--- src/rtl/rr_dff_arb_pkg.sv ---
// Shared types and constants for the round-robin shared-register arbiter.
// Holds the FSM state type, default parameters and the index-width helper.
package rr_dff_arb_pkg;

  localparam int N_REQ_DEFAULT = 4;
  localparam int DW_DEFAULT    = 8;

  typedef enum logic [1:0] {IDLE, GNT, ACK} state_t;

  // Width of a requester index; never below one bit so ports stay legal.
  function automatic int idx_width(input int n);
    return (n < 2) ? 1 : $clog2(n);
  endfunction

endpackage

--- src/rtl/rr_dff_arbiter_pick.sv ---
// Combinational rotate-priority selector: returns the first set request bit
// found when searching upward from start, wrapping modulo N_REQ.
module rr_pick
  import rr_dff_arb_pkg::*;
#(
  parameter  int N_REQ = N_REQ_DEFAULT,
  localparam int IW    = idx_width(N_REQ)
) (
  input  logic [N_REQ-1:0] req,
  input  logic [IW-1:0]    start,
  output logic [IW-1:0]    sel,
  output logic             found
);

  logic [IW-1:0] idx;

  // NOTE: every variable written here gets a default first so no latch is inferred.
  always_comb begin
    sel   = '0;
    found = 1'b0;
    idx   = '0;
    // Walk offsets from farthest to nearest so the nearest hit is written last.
    for (int k = N_REQ - 1; k >= 0; k--) begin
      idx = IW'((int'(start) + k) % N_REQ);
      if (req[idx]) begin
        sel   = idx;
        found = 1'b1;
      end
    end
  end

endmodule

--- src/rtl/rr_dff_arbiter.sv ---
// Round-robin arbiter that sequences writes into one shared DW-bit register.
// Optional macro RR_DFF_ARB_LOCK_EN adds a lock input for back-to-back writes.
module rr_dff_arbiter
  import rr_dff_arb_pkg::*;
#(
  parameter  int N_REQ = N_REQ_DEFAULT,
  parameter  int DW    = DW_DEFAULT,
  localparam int IW    = idx_width(N_REQ)
) (
  input  logic                clk,
  input  logic                rst,
  input  logic [N_REQ-1:0]    req,
`ifdef RR_DFF_ARB_LOCK_EN
  input  logic [N_REQ-1:0]    lock,
`endif
  input  logic [N_REQ*DW-1:0] wdata,
  output logic [N_REQ-1:0]    gnt,
  output logic [N_REQ-1:0]    ack,
  output logic [DW-1:0]       q,
  output logic [IW-1:0]       owner,
  output logic                busy
);

  localparam logic [N_REQ-1:0] ONE    = N_REQ'(1);
  localparam logic [IW-1:0]    IDX_LAST = IW'(N_REQ - 1);

  state_t           state_q, state_d;
  logic [N_REQ-1:0] gnt_d, ack_d;
  logic [DW-1:0]    q_d;
  logic [IW-1:0]    owner_d;

  logic [IW-1:0]    start;
  logic [IW-1:0]    pick_sel;
  logic             pick_found;
  logic [DW-1:0]    owner_word;
  logic             hold;

  // Search begins just past the last winner so every requester gets a turn.
  assign start      = (owner == IDX_LAST) ? '0 : owner + IW'(1);
  assign owner_word = wdata[owner*DW +: DW];

`ifdef RR_DFF_ARB_LOCK_EN
  assign hold = lock[owner] & req[owner];
`else
  assign hold = 1'b0;
`endif

  rr_pick #(.N_REQ(N_REQ)) u_pick (
    .req   (req),
    .start (start),
    .sel   (pick_sel),
    .found (pick_found)
  );

  always_comb begin
    state_d = state_q;
    gnt_d   = gnt;
    ack_d   = '0;
    q_d     = q;
    owner_d = owner;
    unique case (state_q)
      IDLE: begin
        if (pick_found) begin
          gnt_d   = ONE << pick_sel;
          owner_d = pick_sel;
          state_d = GNT;
        end
      end
      GNT: begin
        if (req[owner]) begin
          q_d     = owner_word;
          ack_d   = ONE << owner;
          state_d = ACK;
        end else begin
          // Abort: owner is kept so the next search still starts past it.
          gnt_d   = '0;
          state_d = IDLE;
        end
      end
      ACK: begin
        if (hold) begin
          state_d = GNT;
        end else begin
          gnt_d   = '0;
          state_d = IDLE;
        end
      end
      default: begin
        gnt_d   = '0;
        state_d = IDLE;
      end
    endcase
  end

  // NOTE: sequential state uses non-blocking assignments so all registers update together.
  always_ff @(posedge clk or posedge rst) begin
    if (rst) begin
      state_q <= IDLE;
      gnt     <= '0;
      ack     <= '0;
      q       <= '0;
      owner   <= IDX_LAST;
      busy    <= 1'b0;
    end else begin
      state_q <= state_d;
      gnt     <= gnt_d;
      ack     <= ack_d;
      q       <= q_d;
      owner   <= owner_d;
      busy    <= (state_d != IDLE);
    end
  end

endmodule

--- config.mk ---
export PLATFORM = ihp-sg13g2
export DESIGN_NAME = rr_dff_arbiter
export DESIGN_NICKNAME = d
export VERILOG_FILES = /design/src/rtl/rr_dff_arb_pkg.sv /design/src/rtl/rr_dff_arbiter_pick.sv /design/src/rtl/rr_dff_arbiter.sv
export SDC_FILE = /design/constraint.sdc
export NUM_CORES = 1
export LEC_CHECK = 0
export ABC_AREA = 1
export BUFFER_PORTS_ARGS = -buffer_cell sg13g2_buf_2
export CAP_MARGIN = 25
export CORE_MARGIN = 24
export CORE_UTILIZATION = 45
export CTS_CLUSTER_SIZE = 8
export DETAILED_ROUTE_END_ITERATION = 10
export PLACE_DENSITY = 0.85
export SYNTH_ARGS = -nofsm -noshare
export SYNTH_HDL_FRONTEND = slang
export SYNTH_HIERARCHICAL = 1
export SYNTH_SLANG_ARGS = --single-unit
--- constraint.sdc ---
create_clock -name clk -period 4.6 [get_ports clk]
set_clock_uncertainty 0.05 [all_clocks]
set_input_delay 0.23 -clock clk [delete_from_list [all_inputs] [get_ports clk]]
set_output_delay 0.23 -clock clk [all_outputs]
set_load 0.1 [all_outputs]
--- ihp-sg13g2_excerpts/config.mk ---
# Some lines of ihp-sg13g2/config.mk
# A value set with ?= is a default, which the design's own settings replace.
export DONT_USE_CELLS += \
sg13g2_lgcp_1 \
sg13g2_sighold \
sg13g2_slgcp_1 \
sg13g2_dfrbp_2
export CORE_MARGIN ?= 17.5
export PLACE_DENSITY ?= 0.65
export MIN_ROUTING_LAYER    ?= Metal2
export MAX_ROUTING_LAYER    ?= Metal5
--- ihp-sg13g2_excerpts/tech.lef ---
# Some lines of ihp-sg13g2/lef/sg13g2_tech.lef
LAYER Metal2
  TYPE ROUTING ;
  DIRECTION VERTICAL ;
  PITCH 0.48 ;
  WIDTH 0.20 ;
END Metal2
LAYER Metal3
  TYPE ROUTING ;
  DIRECTION HORIZONTAL ;
  PITCH 0.42 ;
  WIDTH 0.20 ;
END Metal3
LAYER Metal4
  TYPE ROUTING ;
  DIRECTION VERTICAL ;
  PITCH 0.48 ;
  WIDTH 0.20 ;
END Metal4
LAYER Metal5
  TYPE ROUTING ;
  DIRECTION HORIZONTAL ;
  PITCH 0.42 ;
  WIDTH 0.20 ;
END Metal5
# Some lines of ihp-sg13g2/lef/sg13g2_stdcell.lef
SITE CoreSite
  CLASS CORE ;
  SIZE 0.48 BY 3.78 ;
END CoreSite
--- ihp-sg13g2_excerpts/setRC.tcl ---
# Some lines of ihp-sg13g2/setRC.tcl
# kohm/um and pF/um, for estimates until the routed wires are extracted.
set_layer_rc -layer Metal2 -resistance 2.53519E-03 -capacitance 1.69121E-04
set_layer_rc -layer Metal3 -resistance 1.54329E-03 -capacitance 1.82832E-04
set_layer_rc -layer Metal4 -resistance 6.31424E-04 -capacitance 1.66454E-04
set_layer_rc -layer Metal5 -resistance 6.84051E-04 -capacitance 8.57431E-05
set_wire_rc -signal -resistance 2.07259E-03 -capacitance 1.73072E-04
set_wire_rc -clock -resistance 2.48603E-03 -capacitance 1.44812E-04
--- ihp-sg13g2_excerpts/cells.lib ---
/* Excerpt of the cell library that the flow read, with its values unchanged. It holds, for a
   selection of cell families, the type with the most instances after synthesis of run 1. It also
   covers part of the worst setup path after layout of run 1. Delay tables are given for some arcs
   of that path, cut to the rows and columns near its slews and loads. Where several tables fit an
   arc's edges, the slowest sets its delay; tables that set no delay on this path are left out.
   Other cells, attributes and tables are omitted. */
/* ihp-sg13g2/lib/sg13g2_stdcell_typ_1p20V_25C.lib */
library (sg13g2_stdcell_typ_1p20V_25C) {
  delay_model : table_lookup;
  capacitive_load_unit (1,pf);
  leakage_power_unit : "1pW";
  time_unit : "1ns";
  voltage_unit : "1V";
  nom_temperature : 25;
  nom_voltage : 1.2;
  operating_conditions (sg13g2_stdcell_typ_1p20V_25C) {
    process : 1;
    temperature : 25;
    voltage : 1.2;
  }
  lu_table_template (TIMING_DELAY_7x7ds1) {
    variable_1 : input_net_transition;
    variable_2 : total_output_net_capacitance;
  }
  cell (sg13g2_dfrbpq_1) {
    area : 48.9888;
    cell_leakage_power : 510.516;
    pin (Q) {
      direction : "output";
      function : "IQ";
      max_capacitance : 0.3;
    }
    pin (CLK) {
      direction : "input";
      capacitance : 0.00276968;
      rise_capacitance : 0.00296935;
      fall_capacitance : 0.00253673;
    }
    pin (D) {
      direction : "input";
      capacitance : 0.00141962;
      rise_capacitance : 0.00140953;
      fall_capacitance : 0.00142972;
    }
    pin (RESET_B) {
      direction : "input";
      capacitance : 0.00508666;
      rise_capacitance : 0.00509659;
      fall_capacitance : 0.00507838;
    }
    ff (IQ,IQN) {
      clear : "RESET_B'";
      clocked_on : "CLK";
      next_state : "D";
    }
  }
  cell (sg13g2_inv_1) {
    area : 5.4432;
    pin (Y) {
      direction : "output";
      function : "!(A)";
      max_capacitance : 0.3;
      timing () {
        related_pin : "A";
        timing_sense : negative_unate;
        timing_type : combinational;
        cell_fall (TIMING_DELAY_7x7ds1) {
          index_1 ("0.0966, 0.174, 0.3294");
          index_2 ("0.001, 0.0234");
          values ( \
            "0.0396842, 0.11785", \
            "0.0504068, 0.151895", \
            "0.0639681, 0.20284" \
          );
        }
      }
    }
    pin (A) {
      direction : "input";
      capacitance : 0.00286745;
      rise_capacitance : 0.0029192;
      fall_capacitance : 0.00281571;
    }
  }
  cell (sg13g2_nand2_1) {
    area : 7.2576;
    cell_leakage_power : 81.2456;
    pin (Y) {
      direction : "output";
      function : "!(A*B)";
      max_capacitance : 0.3;
      timing () {
        related_pin : "B";
        timing_sense : negative_unate;
        timing_type : combinational;
        cell_fall (TIMING_DELAY_7x7ds1) {
          index_1 ("0.0966, 0.174, 0.3294");
          index_2 ("0.001, 0.0234");
          values ( \
            "0.0596944, 0.16506", \
            "0.0739712, 0.196359", \
            "0.0923331, 0.247586" \
          );
        }
      }
    }
    pin (A) {
      direction : "input";
      capacitance : 0.00288593;
      rise_capacitance : 0.00292764;
      fall_capacitance : 0.00284422;
    }
    pin (B) {
      direction : "input";
      capacitance : 0.00297812;
      rise_capacitance : 0.00309603;
      fall_capacitance : 0.0028602;
    }
  }
  cell (sg13g2_nor2b_1) {
    area : 9.072;
    cell_leakage_power : 130.258;
    pin (Y) {
      direction : "output";
      function : "!(A+!B_N)";
      max_capacitance : 0.3;
    }
    pin (A) {
      direction : "input";
      capacitance : 0.00292348;
      rise_capacitance : 0.00299738;
      fall_capacitance : 0.00284958;
    }
    pin (B_N) {
      direction : "input";
      capacitance : 0.00226593;
      rise_capacitance : 0.00229613;
      fall_capacitance : 0.00223574;
    }
  }
  cell (sg13g2_nor4_1) {
    area : 10.8864;
    pin (Y) {
      direction : "output";
      function : "!(A+B+C+D)";
      max_capacitance : 0.3;
      timing () {
        related_pin : "C";
        timing_sense : negative_unate;
        timing_type : combinational;
        cell_rise (TIMING_DELAY_7x7ds1) {
          index_1 ("0.0186, 0.0966, 0.174");
          index_2 ("0.001, 0.0234");
          values ( \
            "0.0976314, 0.364548", \
            "0.121566, 0.390387", \
            "0.138547, 0.414868" \
          );
        }
      }
    }
    pin (A) {
      direction : "input";
      capacitance : 0.00298675;
      rise_capacitance : 0.0029524;
      fall_capacitance : 0.00302109;
    }
    pin (B) {
      direction : "input";
      capacitance : 0.003003;
      rise_capacitance : 0.00299387;
      fall_capacitance : 0.00301212;
    }
    pin (C) {
      direction : "input";
      capacitance : 0.00297233;
      rise_capacitance : 0.00298617;
      fall_capacitance : 0.00295848;
    }
    pin (D) {
      direction : "input";
      capacitance : 0.00283259;
      rise_capacitance : 0.00292446;
      fall_capacitance : 0.00274073;
    }
  }
  cell (sg13g2_o21ai_1) {
    area : 9.072;
    cell_leakage_power : 126.64;
    pin (Y) {
      direction : "output";
      function : "!((A1+A2)*B1)";
      max_capacitance : 0.3;
    }
    pin (A1) {
      direction : "input";
      capacitance : 0.00337155;
      rise_capacitance : 0.00346418;
      fall_capacitance : 0.00327892;
    }
    pin (A2) {
      direction : "input";
      capacitance : 0.0033406;
      rise_capacitance : 0.00352754;
      fall_capacitance : 0.00315366;
    }
    pin (B1) {
      direction : "input";
      capacitance : 0.00320963;
      rise_capacitance : 0.00329962;
      fall_capacitance : 0.00311964;
    }
  }
  cell (sg13g2_xnor2_1) {
    area : 14.5152;
    pin (Y) {
      direction : "output";
      function : "!(A^B)";
      max_capacitance : 0.3;
      timing () {
        related_pin : "B";
        timing_sense : positive_unate;
        timing_type : combinational;
        when : "A";
        cell_fall (TIMING_DELAY_7x7ds1) {
          index_1 ("0.0966, 0.174");
          index_2 ("0.001, 0.0234");
          values ( \
            "0.103958, 0.197621", \
            "0.124748, 0.219568" \
          );
        }
      }
    }
    pin (A) {
      direction : "input";
      capacitance : 0.00562179;
      rise_capacitance : 0.00565498;
      fall_capacitance : 0.0055886;
    }
    pin (B) {
      direction : "input";
      capacitance : 0.00508831;
      rise_capacitance : 0.00510961;
      fall_capacitance : 0.00506701;
    }
  }
}
* Yosys cells after proc, flatten, opt, wreduce, memory -nomap -nowiden *
Cells that the tools add are included.

word-level totals
  register bits = 21
  bits in latches = 0
  memory bits (writable) = 0
  memory bits (read-only) = 0
  logic and storage cells = 54
  memories = 0

operators by class
  add/sub/neg operators = 4
  multiply operators = 0
  div/mod/pow operators = 0
  order comparisons = 5
  equality and inequality tests = 4
  shifts and indexed selects = 3
  multiplexer cells = 27
  bitwise gates (word level) = 0
  reductions and logical operators = 5

operators with widths
  cell                                                        count
  variable part select 32 x 6 -> 8 bit                        1
  2-to-1 mux 4 bit                                            4
  less-than comparator 2 x 3 -> 1 bit, second input constant  5
  2-to-1 mux 2 bit                                            7
  binary-select mux 1 bit (select 2 bit)                      5
  2-to-1 mux 1 bit                                            9
  one-hot mux 4 bit (2 select lines)                          1
  left shift 1 x 2 -> 4 bit, first input constant             2
  AND reduction 2 bit                                         3
  adder 2 x 1 -> 2 bit, second input constant                 2
  adder 2 bit, second input constant                          2
  inequality test 2 bit, second input constant                2
  one-hot mux 2 bit (2 select lines)                          1
  == test 2 x 1 -> 1 bit, second input constant               1
  == test 2 bit, second input constant                        1
  zero test 2 bit                                             1
  nonzero test 2 bit                                          1

* Depth between registers and ports, before layout *
Gate-level depths: netlist of run 1.

  depth after elaboration = 12
  gate-level depth with buffers = 15
  mapped depth without buffers = 14

* Modules after synthesis *
Netlist of run 1, hierarchy kept.

modules (own cells, without submodules)
  module          times used  cells an instance  area each (um^2)  sequential area each (um^2)
  rr_dff_arbiter  1           141                2003.1            1028.8
  rr_pick         1           38                 401.0             0.0

* Worst setup path before layout of run 1 *
OpenSTA, ideal clock, no wires.

  path kind = register -> register
  start = register owner[0]
  end = register gnt[3]
  data arrival time = 1.751 ns
  data required time = 4.431 ns
  slack = 2.680 ns
  cell stages (with the launch flop) = 13
  period minus slack after synthesis = 1.920 ns
  cell sequence = dfrbpq_1 -> inv_1 -> nand2_1 -> buf_1 -> nand2_1 -> xnor2_1 -> nand2_2 -> nand2b_1 -> o21ai_1 -> inv_1 -> nor4_1 -> nand3_1 -> nand2_1

on the way
  longest elaborated chain between the ends = 12
  elaborated cells between the ends (all ways) = 30
  classes of those cells = add/sub: 4; eq/ne: 3; shift: 1; mux: 21; reduce/logical: 1

ends and longest elaborated chain
  item                                                          line                       text
  from (decl)                                                   rr_dff_arbiter.sv:20       output logic [IW-1:0] owner,
  from (signal assigned)                                        rr_dff_arbiter.sv:109      owner <= owner_d;
  adder 2 x 1 -> 2 bit / == test 2 bit (equally long branches)  rr_dff_arbiter.sv:39       assign start = (owner == IDX_LAST) ? '0 : owner + IW'(1);
  2-to-1 mux 2 bit (*)                                          rr_dff_arbiter.sv:39
  net start[1]                                                  rr_dff_arbiter.sv:32       logic [IW-1:0] start;
  adder 2 bit                                                   rr_dff_arbiter_pick.sv:24  idx = IW'((int'(start) + k) % N_REQ);
  binary-select mux 1 bit (select 2 bit)                        rr_dff_arbiter_pick.sv:25  if (req[idx]) begin
  2-to-1 mux 1 bit (not written as such)                        rr_dff_arbiter_pick.sv:25
  2-to-1 mux 2 bit (3 in series)                                rr_dff_arbiter_pick.sv:25
  2-to-1 mux 2 bit (*)                                          rr_dff_arbiter_pick.sv:25
  net pick_sel[1]                                               rr_dff_arbiter.sv:33       logic [IW-1:0] pick_sel;
  left shift 1 x 2 -> 4 bit (*)                                 rr_dff_arbiter.sv:64       gnt_d = ONE << pick_sel;
  2-to-1 mux 4 bit (*)                                          rr_dff_arbiter.sv:63       if (pick_found) begin
  one-hot mux 4 bit (2 select lines) (*)                        rr_dff_arbiter.sv:61       unique case (state_q)
  to (signal assigned)                                          rr_dff_arbiter.sv:106      gnt <= gnt_d;
  to (decl)                                                     rr_dff_arbiter.sv:17       output logic [N_REQ-1:0] gnt,

The timed path passes the listed nets; every way through them passes the cells marked *. The select of a mux whose other input is x is not followed.
A chain may end at the register's enable or synchronous reset.

* Worst setup path after layout of run 1 *
  start = register owner[1]
  end = register gnt[3]

The elaborated chain is that of the path after synthesis.

* Use of the excerpt's cells after synthesis of run 1 *
instances and area
  cell type         count  area of all instances (um^2)
  nand2_1           38     275.8
  dfrbpq_1          21     1028.8
  nor2b_1           19     172.4
  o21ai_1           19     172.4
  inv_1             19     103.4
  nor4_1            4      43.5
  xnor2_1           1      14.5
  other types (14)  58     593.3
  all cells         179    2404.1

* Slew, load and delay along the final worst setup path of run 1 *
Loads are pin plus wire capacitance. Wire resistance can move a delay away from a plain table lookup.

start of the path
  path kind = register -> register
  launch clock arrival = 0.1905 ns

arcs
  cell type  pins    transitions  input wire delay (ns)  slew at the input (ns)  load capacitance (pF)  cell delay (ns)
  dfrbpq_1   CLK->Q  rise->rise   0.0000                 0.0462                  0.0344                 0.2651
  inv_1      A->Y    rise->fall   0.0007                 0.1448                  0.0083                 0.0765
  nand2_1    A->Y    fall->rise   0.0000                 0.0533                  0.0311                 0.1272
  nand2_1    B->Y    rise->fall   0.0001                 0.1427                  0.0215                 0.1739
  xnor2_1    B->Y    fall->fall   0.0001                 0.1448                  0.0099                 0.1544
  nand2_2    A->Y    fall->rise   0.0000                 0.0846                  0.0118                 0.0566
  nand2b_1   B->Y    rise->fall   0.0001                 0.0445                  0.0060                 0.0678
  o21ai_1    A2->Y   fall->rise   0.0000                 0.0497                  0.0181                 0.1924
  inv_1      A->Y    rise->fall   0.0003                 0.2069                  0.0070                 0.0825
  nor4_1     C->Y    fall->rise   0.0001                 0.0582                  0.0034                 0.1388
  nand3_1    C->Y    rise->fall   0.0000                 0.1230                  0.0032                 0.1026
  nand2_1    B->Y    fall->rise   0.0000                 0.0662                  0.0020                 0.0454

end of the path
  data arrival time = 1.6752 ns
  data required time = 4.6280 ns
  slack = 2.9528 ns

==> results of run 1 <==
[layer usage]
layer	global-route usage [%]	vias up
Metal1	-	719
Metal5	0	-
Metal3	7.99	13
Metal4	0	0
Metal2	12.3	515
[cells in the final DEF (no fill, tap or decap), drive strengths merged]
cell	count
nor2b	20
a21oi	1
xnor2	1
nand2	49
xor2	1
dfrbpq	21
buf	72
inv	23
nand3	5
nor4	4
nor3	11
o21ai	19
nor2	20
nand2b	2
[cell type report]
type | count | area [um^2] | share of cell area (%)
Timing Repair Buffer | 67 | 588 | 19.6
Clock inverter | 3 | 16.3 | 0.546
Multi-Input combinational cell | 133 | 1170 | 39.2
Clock buffer | 5 | 72.6 | 2.43
Sequential cell | 21 | 1030 | 34.4
Inverter | 20 | 114 | 3.82
[power by group through the flow]
stage | registers (mW) | clock network [mW] | logic [mW]
final | 0.375 | 0.0829 | 0.573
after detailed placement | 0.377 | 0 | 0.575
after CTS | 0.375 | 0.0849 | 0.576
after floorplan | 0.537 | 0 | 0.313
after global placement | 0.376 | 0 | 0.568
after global routing | 0.380 | 0.0925 | 0.630
[state kept, by name (all words and copies together) (netlist names)]
signal / count
q: 8
owner: 2
gnt: 4
state_q: 2
ack: 4
busy: 1
[synth_stat cells, types with 4 or more instances]
library cell | n | area [um^2]
dfrbpq_1 | 21 | 1030
nand3_1 | 5 | 45.4
nor2b_1 | 19 | 172
nor4_1 | 4 | 43.5
nor3_1 | 9 | 81.6
nor2_2 | 4 | 43.5
o21ai_1 | 19 | 172
nand2_1 | 38 | 276
nor2_1 | 16 | 116
nand2_2 | 11 | 120
inv_1 | 19 | 103
[per-stage QoR]
step           instances  instance area, um^2  hold slack, ns
5_1_grt              249                 2990           0.258
3_5_place_dp         241                 2900           0.228
4_1_cts              249                 2990           0.241
2_1_floorplan        179                 2400           0.271
6_report             249                 2990           0.241
3_3_place_gp         241                 2900           0.227
[kinds of logic after synthesis]
logic type             Yosys count
flip-flops                      21
AO/OA/AOI/OAI                   20
XOR/XNOR                         2
AND/OR/NAND/NOR                111
buffers and inverters           25
[worst max-delay path, delay by kind of cell, from the launching register on]
kind,cells,cell delay [ns]
and+or+nand+nor,7,0.72
DFF,1,0.27
AOI/OAI and AO/OA,1,0.19
buffers and inverters,2,0.16
xor gates and xnor gates,1,0.15
[worst paths after layout]
check,depth (start not counted),slack (ns),to,from
hold reg to reg,2,0.24,q[4],q[4]
hold / removal,2,0.24,q[4],q[4]
min in group asynchronous,2,0.30,q[4],rst
setup reg to reg,11,2.95,gnt[3],owner[1]
max in group asynchronous,3,3.91,q[5],rst
setup / recovery,11,2.95,gnt[3],owner[1]
==> impl_metrics.env, run 1 <==
export IMPL_status="finished, final reports clean"
export IMPL_cp_max_fo=6
export IMPL_path_common_cell="nand2_1"
export IMPL_synth_comb_area_leader="simple AND/OR/NAND/NOR gates"
export IMPL_p_comb_share_pct=55.6
export IMPL_grt_total_usage_pct=4.96
export IMPL_top_layer_used="Metal4"
export IMPL_finalSetupTns_ns=0
export IMPL_synth_ff_type="dfrbpq_1"
export IMPL_routabilityCongestion=0.525
export IMPL_post_drt_via_cell_ratio=5.01
export IMPL_criticalPathCategory="reg2reg"
export IMPL_min_period_ns=1.65
export IMPL_muxShareOfSynthArea_pct=0
export IMPL_yosys_warnings=4
export IMPL_dr_wl_metal3_mm=2.36
export IMPL_finalHoldViolations=0
export IMPL_clock_latency_ns=0.19
export IMPL_power_mw=1.03
export IMPL_min_period_over_period_pct=35.8
export IMPL_die_w_um=121
export IMPL_syn_area_um2=2400
export IMPL_n_tap_cell=0
export IMPL_diodes=0
export IMPL_required_ns=4.63
export IMPL_fmax_mhz=607
export IMPL_io_pins=57
export IMPL_cts_hold_buf=0
export IMPL_post_route_cells_drive_above_1_share_pct=32.1
export IMPL_synth_compound_area_share_pct=7.55
export IMPL_core_um2=4960
export IMPL_io_buffers=56
export IMPL_crit_path_max_incr_delay_ns=0.27
export IMPL_initialDrtViolationCount=65
export IMPL_area_delta_synth_final_pct=24.5
export IMPL_wirelength_mm=5.23
export IMPL_vias=1247
export IMPL_maxSlewHeadroom_pct=91.1
export IMPL_antenna_left=0
export IMPL_overflow=0
export IMPL_post_route_util_pct=60.3
export IMPL_crit_arrival_ns=1.68
export IMPL_p_int_uw=543
export IMPL_cts_tree="done"
export IMPL_syn_nets=217
export IMPL_fillCellCount=281
export IMPL_slowest_stage="dfrbpq_1"
export IMPL_yosys_area_share_simple_pct=40.0
export IMPL_max_slew_worst_pin_slew_ns=0.223
export IMPL_critPathLaunchType="flop"
export IMPL_drcViolationCount=0
export IMPL_cts_setup_buffers=0
export IMPL_synthXorXnorAreaFrac_pct=1.21
export IMPL_hold_class="reg2reg"
export IMPL_yosysSeqAreaShare_pct=42.8
export IMPL_dieArea_um2=14700
export IMPL_p_clk_share_pct=8.0
export IMPL_setup_viol=0
export IMPL_path_clk_slew_ns=0.05
export IMPL_drv_fanout=0
export IMPL_clock_path_buffers=2
export IMPL_initial_utilization_pct=48.4
export IMPL_power_density_nw_per_um2=344
export IMPL_wl_per_cell_um=21.0
export IMPL_cts_buffers=5
export IMPL_syn_inst=179
export IMPL_antenna_found_initial=0
export IMPL_wl_metal4_um=37
export IMPL_rows=18
export IMPL_ir_drop_uv=5110
export IMPL_worstPathCellList="inv_1, nand2_1, nand2_1, xnor2_1, nand2_2, nand2b_1, o21ai_1, inv_1, nor4_1, nand3_1, nand2_1"
export IMPL_cap_violations=0
export IMPL_die_h_um=121
export IMPL_grt_max_degree=9
export IMPL_htree_levels=2
export IMPL_cts_sinks=21
export IMPL_grt_pass1_wl_mm=8.01
export IMPL_syn_avg_cell_area_um2=13.4
export IMPL_pre_cts_slack_ns=2.98
export IMPL_drt_metal2_wl_mm=2.83
export IMPL_cts_repair_resized=0
export IMPL_crit_path_end_kind="flop"
export IMPL_swShare_pct=47.3
export IMPL_synth_seq_cells=21
export IMPL_first_global_vias=1276
export IMPL_nNetsFinal=286
export IMPL_rsz0062_at_grt="no"
export IMPL_cts_root_buf="buf_4"
export IMPL_maxSlewViolCount=0
export IMPL_seqPwrFrac_pct=36.4
export IMPL_fin_ws_ns=2.95
export IMPL_yosysUniqueCellTypes=21
export IMPL_power_leakage_nw=140
export IMPL_hpwl_mm=4.45
export IMPL_power_switching_uw=487
export IMPL_dr_pass1_iters=4
(Power assumes the default switching activity.)
==> run 2, diff against run 1 <==
--- a/config.mk
+++ b/config.mk
@@ -12,7 +12,7 @@
 export CORE_UTILIZATION = 45
 export CTS_CLUSTER_SIZE = 8
 export DETAILED_ROUTE_END_ITERATION = 10
-export PLACE_DENSITY = 0.85
+export PLACE_DENSITY = 0.88
 export SYNTH_ARGS = -nofsm -noshare
 export SYNTH_HDL_FRONTEND = slang
 export SYNTH_HIERARCHICAL = 1
==> constraint.sdc (replaced) <==
create_clock -name clk -period 1.4 [get_ports clk]
set_clock_uncertainty 0.05 [all_clocks]
set_input_delay 0.07 -clock clk [delete_from_list [all_inputs] [get_ports clk]]
set_output_delay 0.07 -clock clk [all_outputs]
set_load 0.1 [all_outputs]
==> impl_metrics.env, run 2 (synthesis gave the netlist of run 1 again) <==
export IMPL_cts_root_buf="buf_4"
export IMPL_dr_pass1_iters=4
export IMPL_stdcell_count=262
export IMPL_min_path_cells=5
export IMPL_finalHoldViolations=0
export IMPL_required_ns=1.42
export IMPL_core_um2=4960
export IMPL_fin_area_um2=3200
export IMPL_top_regs="q (8), ack (4), gnt (4)"
export IMPL_antenna_found_initial=0
export IMPL_min_period_over_period_pct=96.0
export IMPL_nNetsFinal=299
export IMPL_rsz0062_at_grt="yes"
export IMPL_r2r_start="owner[1]"
export IMPL_drv_fanout=0
export IMPL_die_h_um=121
export IMPL_finalSetupTns_ns=0
export IMPL_vias=1332
export IMPL_final_cell_mix="59 x buf_2, 35 x nand2_1, 20 x buf_1"
export IMPL_place_area_um2=3010
export IMPL_first_global_vias=1306
export IMPL_wirelength_mm=5.91
export IMPL_top_register="q"
export IMPL_cts_hold_buf=0
export IMPL_p_clk_share_pct=7.4
export IMPL_grt_total_usage_pct=5.36
export IMPL_power_mw=3.69
export IMPL_initial_utilization_pct=48.4
export IMPL_diodes=0
export IMPL_p_comb_share_pct=58.3
export IMPL_clock_path_buffers=2
export IMPL_post_drt_via_cell_ratio=5.08
export IMPL_fin_ws_ns=0.0557
export IMPL_maxSlewViolCount=0
export IMPL_cap_violations=0
export IMPL_startpoint="owner[1]"
export IMPL_post_route_cells_drive_above_1_share_pct=37.4
export IMPL_path_clk_slew_ns=0.05
export IMPL_fmax_mhz=744
export IMPL_power_leakage_nw=126
export IMPL_drt_metal2_wl_mm=3.34
export IMPL_crit_path_end_kind="flop"
export IMPL_crit_arrival_ns=1.36
export IMPL_cts_buffers=5
export IMPL_layout_commonest_cell="buf_2"
export IMPL_p_int_mw=1.93
export IMPL_hold_ws_ns=0.134
export IMPL_setup_viol=0
export IMPL_hold_end="q[4]"
export IMPL_max_slew_worst_pin_slew_ns=0.230
export IMPL_overflow=0
export IMPL_worstHoldStart="wdata[28]"
export IMPL_critPathLaunchType="flop"
export IMPL_dr_wl_metal3_mm=2.48
export IMPL_hold_class="in2reg"
export IMPL_die_w_um=121
export IMPL_routabilityCongestion=0.505
export IMPL_ir_drop_uv=16500
export IMPL_io_pins=57
export IMPL_rows=18
export IMPL_post_route_util_pct=64.5
export IMPL_swShare_pct=47.8
export IMPL_antenna_left=0
export IMPL_r2r_setup_slack_ns=0.06
export IMPL_wl_per_cell_um=22.6
export IMPL_dieArea_um2=14700
export IMPL_htree_levels=2
export IMPL_cp_max_fo=6
export IMPL_criticalPathCategory="reg2reg"
export IMPL_area_delta_synth_final_pct=33.1
export IMPL_power_switching_mw=1.76
export IMPL_largest_register_ffs=8
export IMPL_min_period_ns=1.34
export IMPL_worst_r2r_endpoint="gnt[0]"
export IMPL_drcViolationCount=0
export IMPL_io_buffers=56
export IMPL_dp_cells=245
export IMPL_power_density_nw_per_um2=1150
export IMPL_seqPwrFrac_pct=34.3
export IMPL_wl_metal4_um=89
export IMPL_status="finished, final reports clean"
export IMPL_reg2regPathDepth=13
export IMPL_cts_sinks=21
export IMPL_hpwl_mm=4.91
export IMPL_n_tap_cell=0
export IMPL_clock_latency_ns=0.19
export IMPL_cts_tree="done"
export IMPL_pre_cts_slack_ns=0.0126
export IMPL_maxSlewHeadroom_pct=90.8
export IMPL_initialDrtViolationCount=58
export IMPL_grt_max_degree=9
export IMPL_grt_pass1_wl_mm=8.60
-- run 2: cell count changes in the layout (fill, tap and decap cells not counted), sizes merged --
cell and change:
buf +13
-- run 2: area by class of cell --
class | count | area (um^2)
clock buffers | 5 | 72.6
clock inverters | 3 | 16.3
fillers | 285 | 1760
inverters | 20 | 142
multi-input cells | 133 | 1230
flip-flops and latches | 21 | 1030
repair buffers | 80 | 704
-- run 2: what timing repair did --
action                                  CTS  global route
endpoints found under the setup margin    1             9
cloned                                    0             0
pin swaps                                 0            13
endpoints found under the hold margin     0             0
gates resized for setup                   0             8
setup buffers                             2             7
-- run 2: layer usage --
metal | up-vias | share of wire [%] | track usage [%]
Metal3 | 18 | 42 | 8.17
Metal1 | 748 | - | -
Metal5 | - | 0 | 0
Metal4 | 0 | 1.5 | 0
Metal2 | 566 | 57 | 14.0
-- run 2: power groups by stage --
stage                     sequential [mW]  clock, mW  combinational, mW
after floorplan                      1.80          0               1.12
after global placement               1.27          0               1.97
after detailed placement             1.28          0               2.01
after CTS                            1.27      0.271               2.04
after global routing                 1.28      0.306               2.33
final                                1.26      0.274               2.15
-- run 2: how the worst max path moves through the flow --
stage	to	slack (ns)	cells past startpoint
6_report	gnt[0]	0.06	13
5_1_grt	gnt[0]	-0.07	12
4_1_cts	gnt[0]	0.009	12
3_5_place_dp	gnt[0]	0.01	12
3_3_place_gp	gnt[0]	0.05	12
2_1_floorplan	gnt[0]	-0.02	13
-- run 2: worst max-delay path: stages, from the launching register on --
cell and delay, ns:
dfrbpq_2 0.25, inv_8 0.04, nand2_2 0.04, nand2_2 0.09
xor2_1 0.13, nand2_2 0.06, nand2_2 0.05, nand2_2 0.05
nand2_2 0.05, nand2_2 0.03, nand2_2 0.09, nor4_2 0.15
nand3_1 0.10, nand2_1 0.04
==> run 3, diff against run 2 <==
--- a/config.mk
+++ b/config.mk
@@ -12,8 +12,7 @@
 export CORE_UTILIZATION = 45
 export CTS_CLUSTER_SIZE = 8
 export DETAILED_ROUTE_END_ITERATION = 10
-export PLACE_DENSITY = 0.88
+export PLACE_DENSITY = 0.82
 export SYNTH_ARGS = -nofsm -noshare
 export SYNTH_HDL_FRONTEND = slang
-export SYNTH_HIERARCHICAL = 1
 export SYNTH_SLANG_ARGS = --single-unit
==> impl_metrics.env, run 3 <==
export IMPL_status="finished, final reports clean"
export IMPL_yosys_area_top_type_share_pct=44.6
export IMPL_power_leakage_nw=135
export IMPL_hold_ws_ns=0.0343
export IMPL_required_ns=1.41
export IMPL_io_buffers=56
export IMPL_drcViolationCount=0
export IMPL_cts_sinks=21
export IMPL_synth_comb_area_leader="simple AND/OR/NAND/NOR gates"
export IMPL_top_register="q"
export IMPL_min_path_cells=3
export IMPL_cts_root_buf="buf_4"
export IMPL_hpwl_mm=4.48
export IMPL_clock_path_buffers=2
export IMPL_stdcell_count=227
export IMPL_p_comb_share_pct=56.0
export IMPL_reg2regPathDepth=6
export IMPL_dieArea_um2=14300
export IMPL_metal3_usage_pct=8.11
export IMPL_dr_pass1_iters=4
export IMPL_maxSlewViolCount=0
export IMPL_r2r_start="owner[0]"
export IMPL_final_cell_mix="56 x buf_2, 34 x nand2_1, 21 x dfrbpq_1"
export IMPL_cts_hold_buf=0
export IMPL_synth_ff_type="dfrbpq_1"
export IMPL_grt_total_usage_pct=5.15
export IMPL_yosys_area_share_simple_pct=30.3
export IMPL_vias=1172
export IMPL_min_period_ns=1.26
export IMPL_first_global_vias=1274
export IMPL_fmax_mhz=796
export IMPL_yosysMostFrequentCell="nand2_1"
export IMPL_min_period_over_period_pct=89.7
export IMPL_syn_nets=194
export IMPL_clock_latency_ns=0.19
export IMPL_synth_compound_area_share_pct=10.8
export IMPL_cts_tree="done"
export IMPL_htree_levels=2
export IMPL_syn_inst=156
export IMPL_netlist_top_cell_by_area="dfrbpq_1"
export IMPL_grt_pass1_wl_mm=8.10
export IMPL_synth_common_cells="34 x nand2_1, 21 x dfrbpq_1, 19 x nor2_1"
export IMPL_yosysSeqAreaShare_pct=44.6
export IMPL_wirelength_mm=5.19
export IMPL_cts_setup_buffers=0
export IMPL_critPathLaunchType="flop"
export IMPL_synth_seq_cells=21
export IMPL_yosys_warnings=1
export IMPL_cap_violations=0
export IMPL_cts_buffers=5
export IMPL_muxShareOfSynthArea_pct=6.30
export IMPL_layout_commonest_cell="buf_2"
export IMPL_overflow=0
export IMPL_worst_r2r_endpoint="q[6]"
export IMPL_p_clk_share_pct=7.9
export IMPL_post_route_cells_drive_above_1_share_pct=33.5
export IMPL_use_metal4_pct=0
export IMPL_initial_utilization_pct=47.4
export IMPL_rows=18
export IMPL_diodes=0
export IMPL_io_pins=57
export IMPL_p_int_mw=1.84
export IMPL_crit_path_end_kind="flop"
export IMPL_die_h_um=120
export IMPL_n_tap_cell=0
export IMPL_dp_cells=219
export IMPL_finalSetupTns_ns=0
export IMPL_routabilityCongestion=0.581
export IMPL_top_usage_layer="Metal2"
export IMPL_area_delta_synth_final_pct=26.4
export IMPL_criticalPathCategory="reg2reg"
export IMPL_grt_max_degree=9
export IMPL_hold_class="in2reg"
export IMPL_worstHoldStart="req[0]"
export IMPL_rsz0062_at_grt="no"
export IMPL_syn_avg_cell_area_um2=14.8
export IMPL_r2r_setup_slack_ns=0.14
export IMPL_crit_arrival_ns=1.27
export IMPL_setup_viol=0
export IMPL_max_slew_worst_pin_slew_ns=0.227
export IMPL_wl_per_cell_um=22.9
export IMPL_power_switching_mw=1.60
export IMPL_top_regs="q (8), ack (4), gnt (4)"
export IMPL_ir_drop_uv=10300
export IMPL_drv_fanout=0
export IMPL_nNetsFinal=264
export IMPL_synth_area_top_cells="dfrbpq_1 45%, nand2_1 11%, mux2_1 6.3%"
export IMPL_synthXorXnorAreaFrac_pct=1.26
export IMPL_yosysUniqueCellTypes=22
export IMPL_largest_register_ffs=8
export IMPL_cp_max_fo=8
export IMPL_cts_repair_resized=0
export IMPL_power_density_nw_per_um2=1180
export IMPL_post_drt_via_cell_ratio=5.16
export IMPL_path_clk_slew_ns=0.04
export IMPL_use_metal2_pct=13.1
export IMPL_antenna_found_initial=0
export IMPL_syn_area_um2=2300
export IMPL_fillCellCount=290
export IMPL_initialDrtViolationCount=79
export IMPL_hold_end="ack[0]"
export IMPL_finalHoldViolations=0
export IMPL_swShare_pct=46.4
export IMPL_antenna_left=0
export IMPL_seqPwrFrac_pct=36.2
export IMPL_die_w_um=120
export IMPL_core_um2=4870
export IMPL_maxSlewHeadroom_pct=90.9
-- run 3: worst max-delay path, stage by stage (launching register included) --
cell and delay (ns):
dfrbpq_1 0.28, buf_1 0.19, buf_1 0.16, nand2_1 0.09, inv_1 0.15, a221oi_1 0.13, a21oi_1 0.08
-- run 3: cell type report --
type,instances,area [um^2],area share [%]
clock buffer,5,72.6,2.49
timing repair buffer,68,595,20.4
inverter,13,78.0,2.68
sequential,21,1030,35.3
clock inverter,3,16.3,0.561
multi-input combinational,117,1120,38.5
-- run 3: logic make-up after synthesis --
group,Yosys count
and+or+nand+nor,85
AOI/OAI and AO/OA,22
DFF,21
buffers and inverters,18
muxes,8
xor gates and xnor gates,2
-- run 3: per-layer routing --
| layer | routed length [um] | vias up | part of all wire (%) |
|---|---|---|---|
| Metal5 | 0 | - | 0 |
| Metal2 | 2920 | 494 | 56 |
| Metal4 | 50 | 0 | 0.96 |
| Metal3 | 2220 | 9 | 43 |
| Metal1 | - | 669 | - |
-- run 3: power by group through the flow --
| stage | logic [mW] | registers, mW | clock network, mW |
|---|---|---|---|
| 4_1_cts | 1.94 | 1.24 | 0.277 |
| 2_1_floorplan | 1.02 | 1.80 | 0 |
| 6_report | 1.92 | 1.24 | 0.271 |
| 5_1_grt | 2.11 | 1.26 | 0.300 |
| 3_5_place_dp | 1.93 | 1.25 | 0 |
| 3_3_place_gp | 1.91 | 1.25 | 0 |
-- run 3: worst max-delay path by stage --
stage | endpoint | depth (start not counted) | slack [ns] | startpoint
after floorplan | gnt[0] | 9 | 0.26 | owner[0]
final | q[6] | 6 | 0.14 | owner[0]
after detailed placement | q[6] | 6 | 0.14 | owner[0]
after global routing | q[4] | 6 | 0.02 | owner[0]
after CTS | q[3] | 6 | 0.13 | owner[0]
after global placement | ack[1] | 7 | 0.18 | owner[0]
-- run 3: through the flow --
stage,instance area [um^2],utilization (%),setup WS (ns),power [mW]
floorplan,2300,-,0.261,2.82
finish,2910,59.8,0.144,3.44
global placement,2820,58.0,0.180,3.15
global route,2910,59.8,0.0166,3.67
detailed placement,2820,58.0,0.138,3.18
CTS,2910,59.8,0.133,3.46
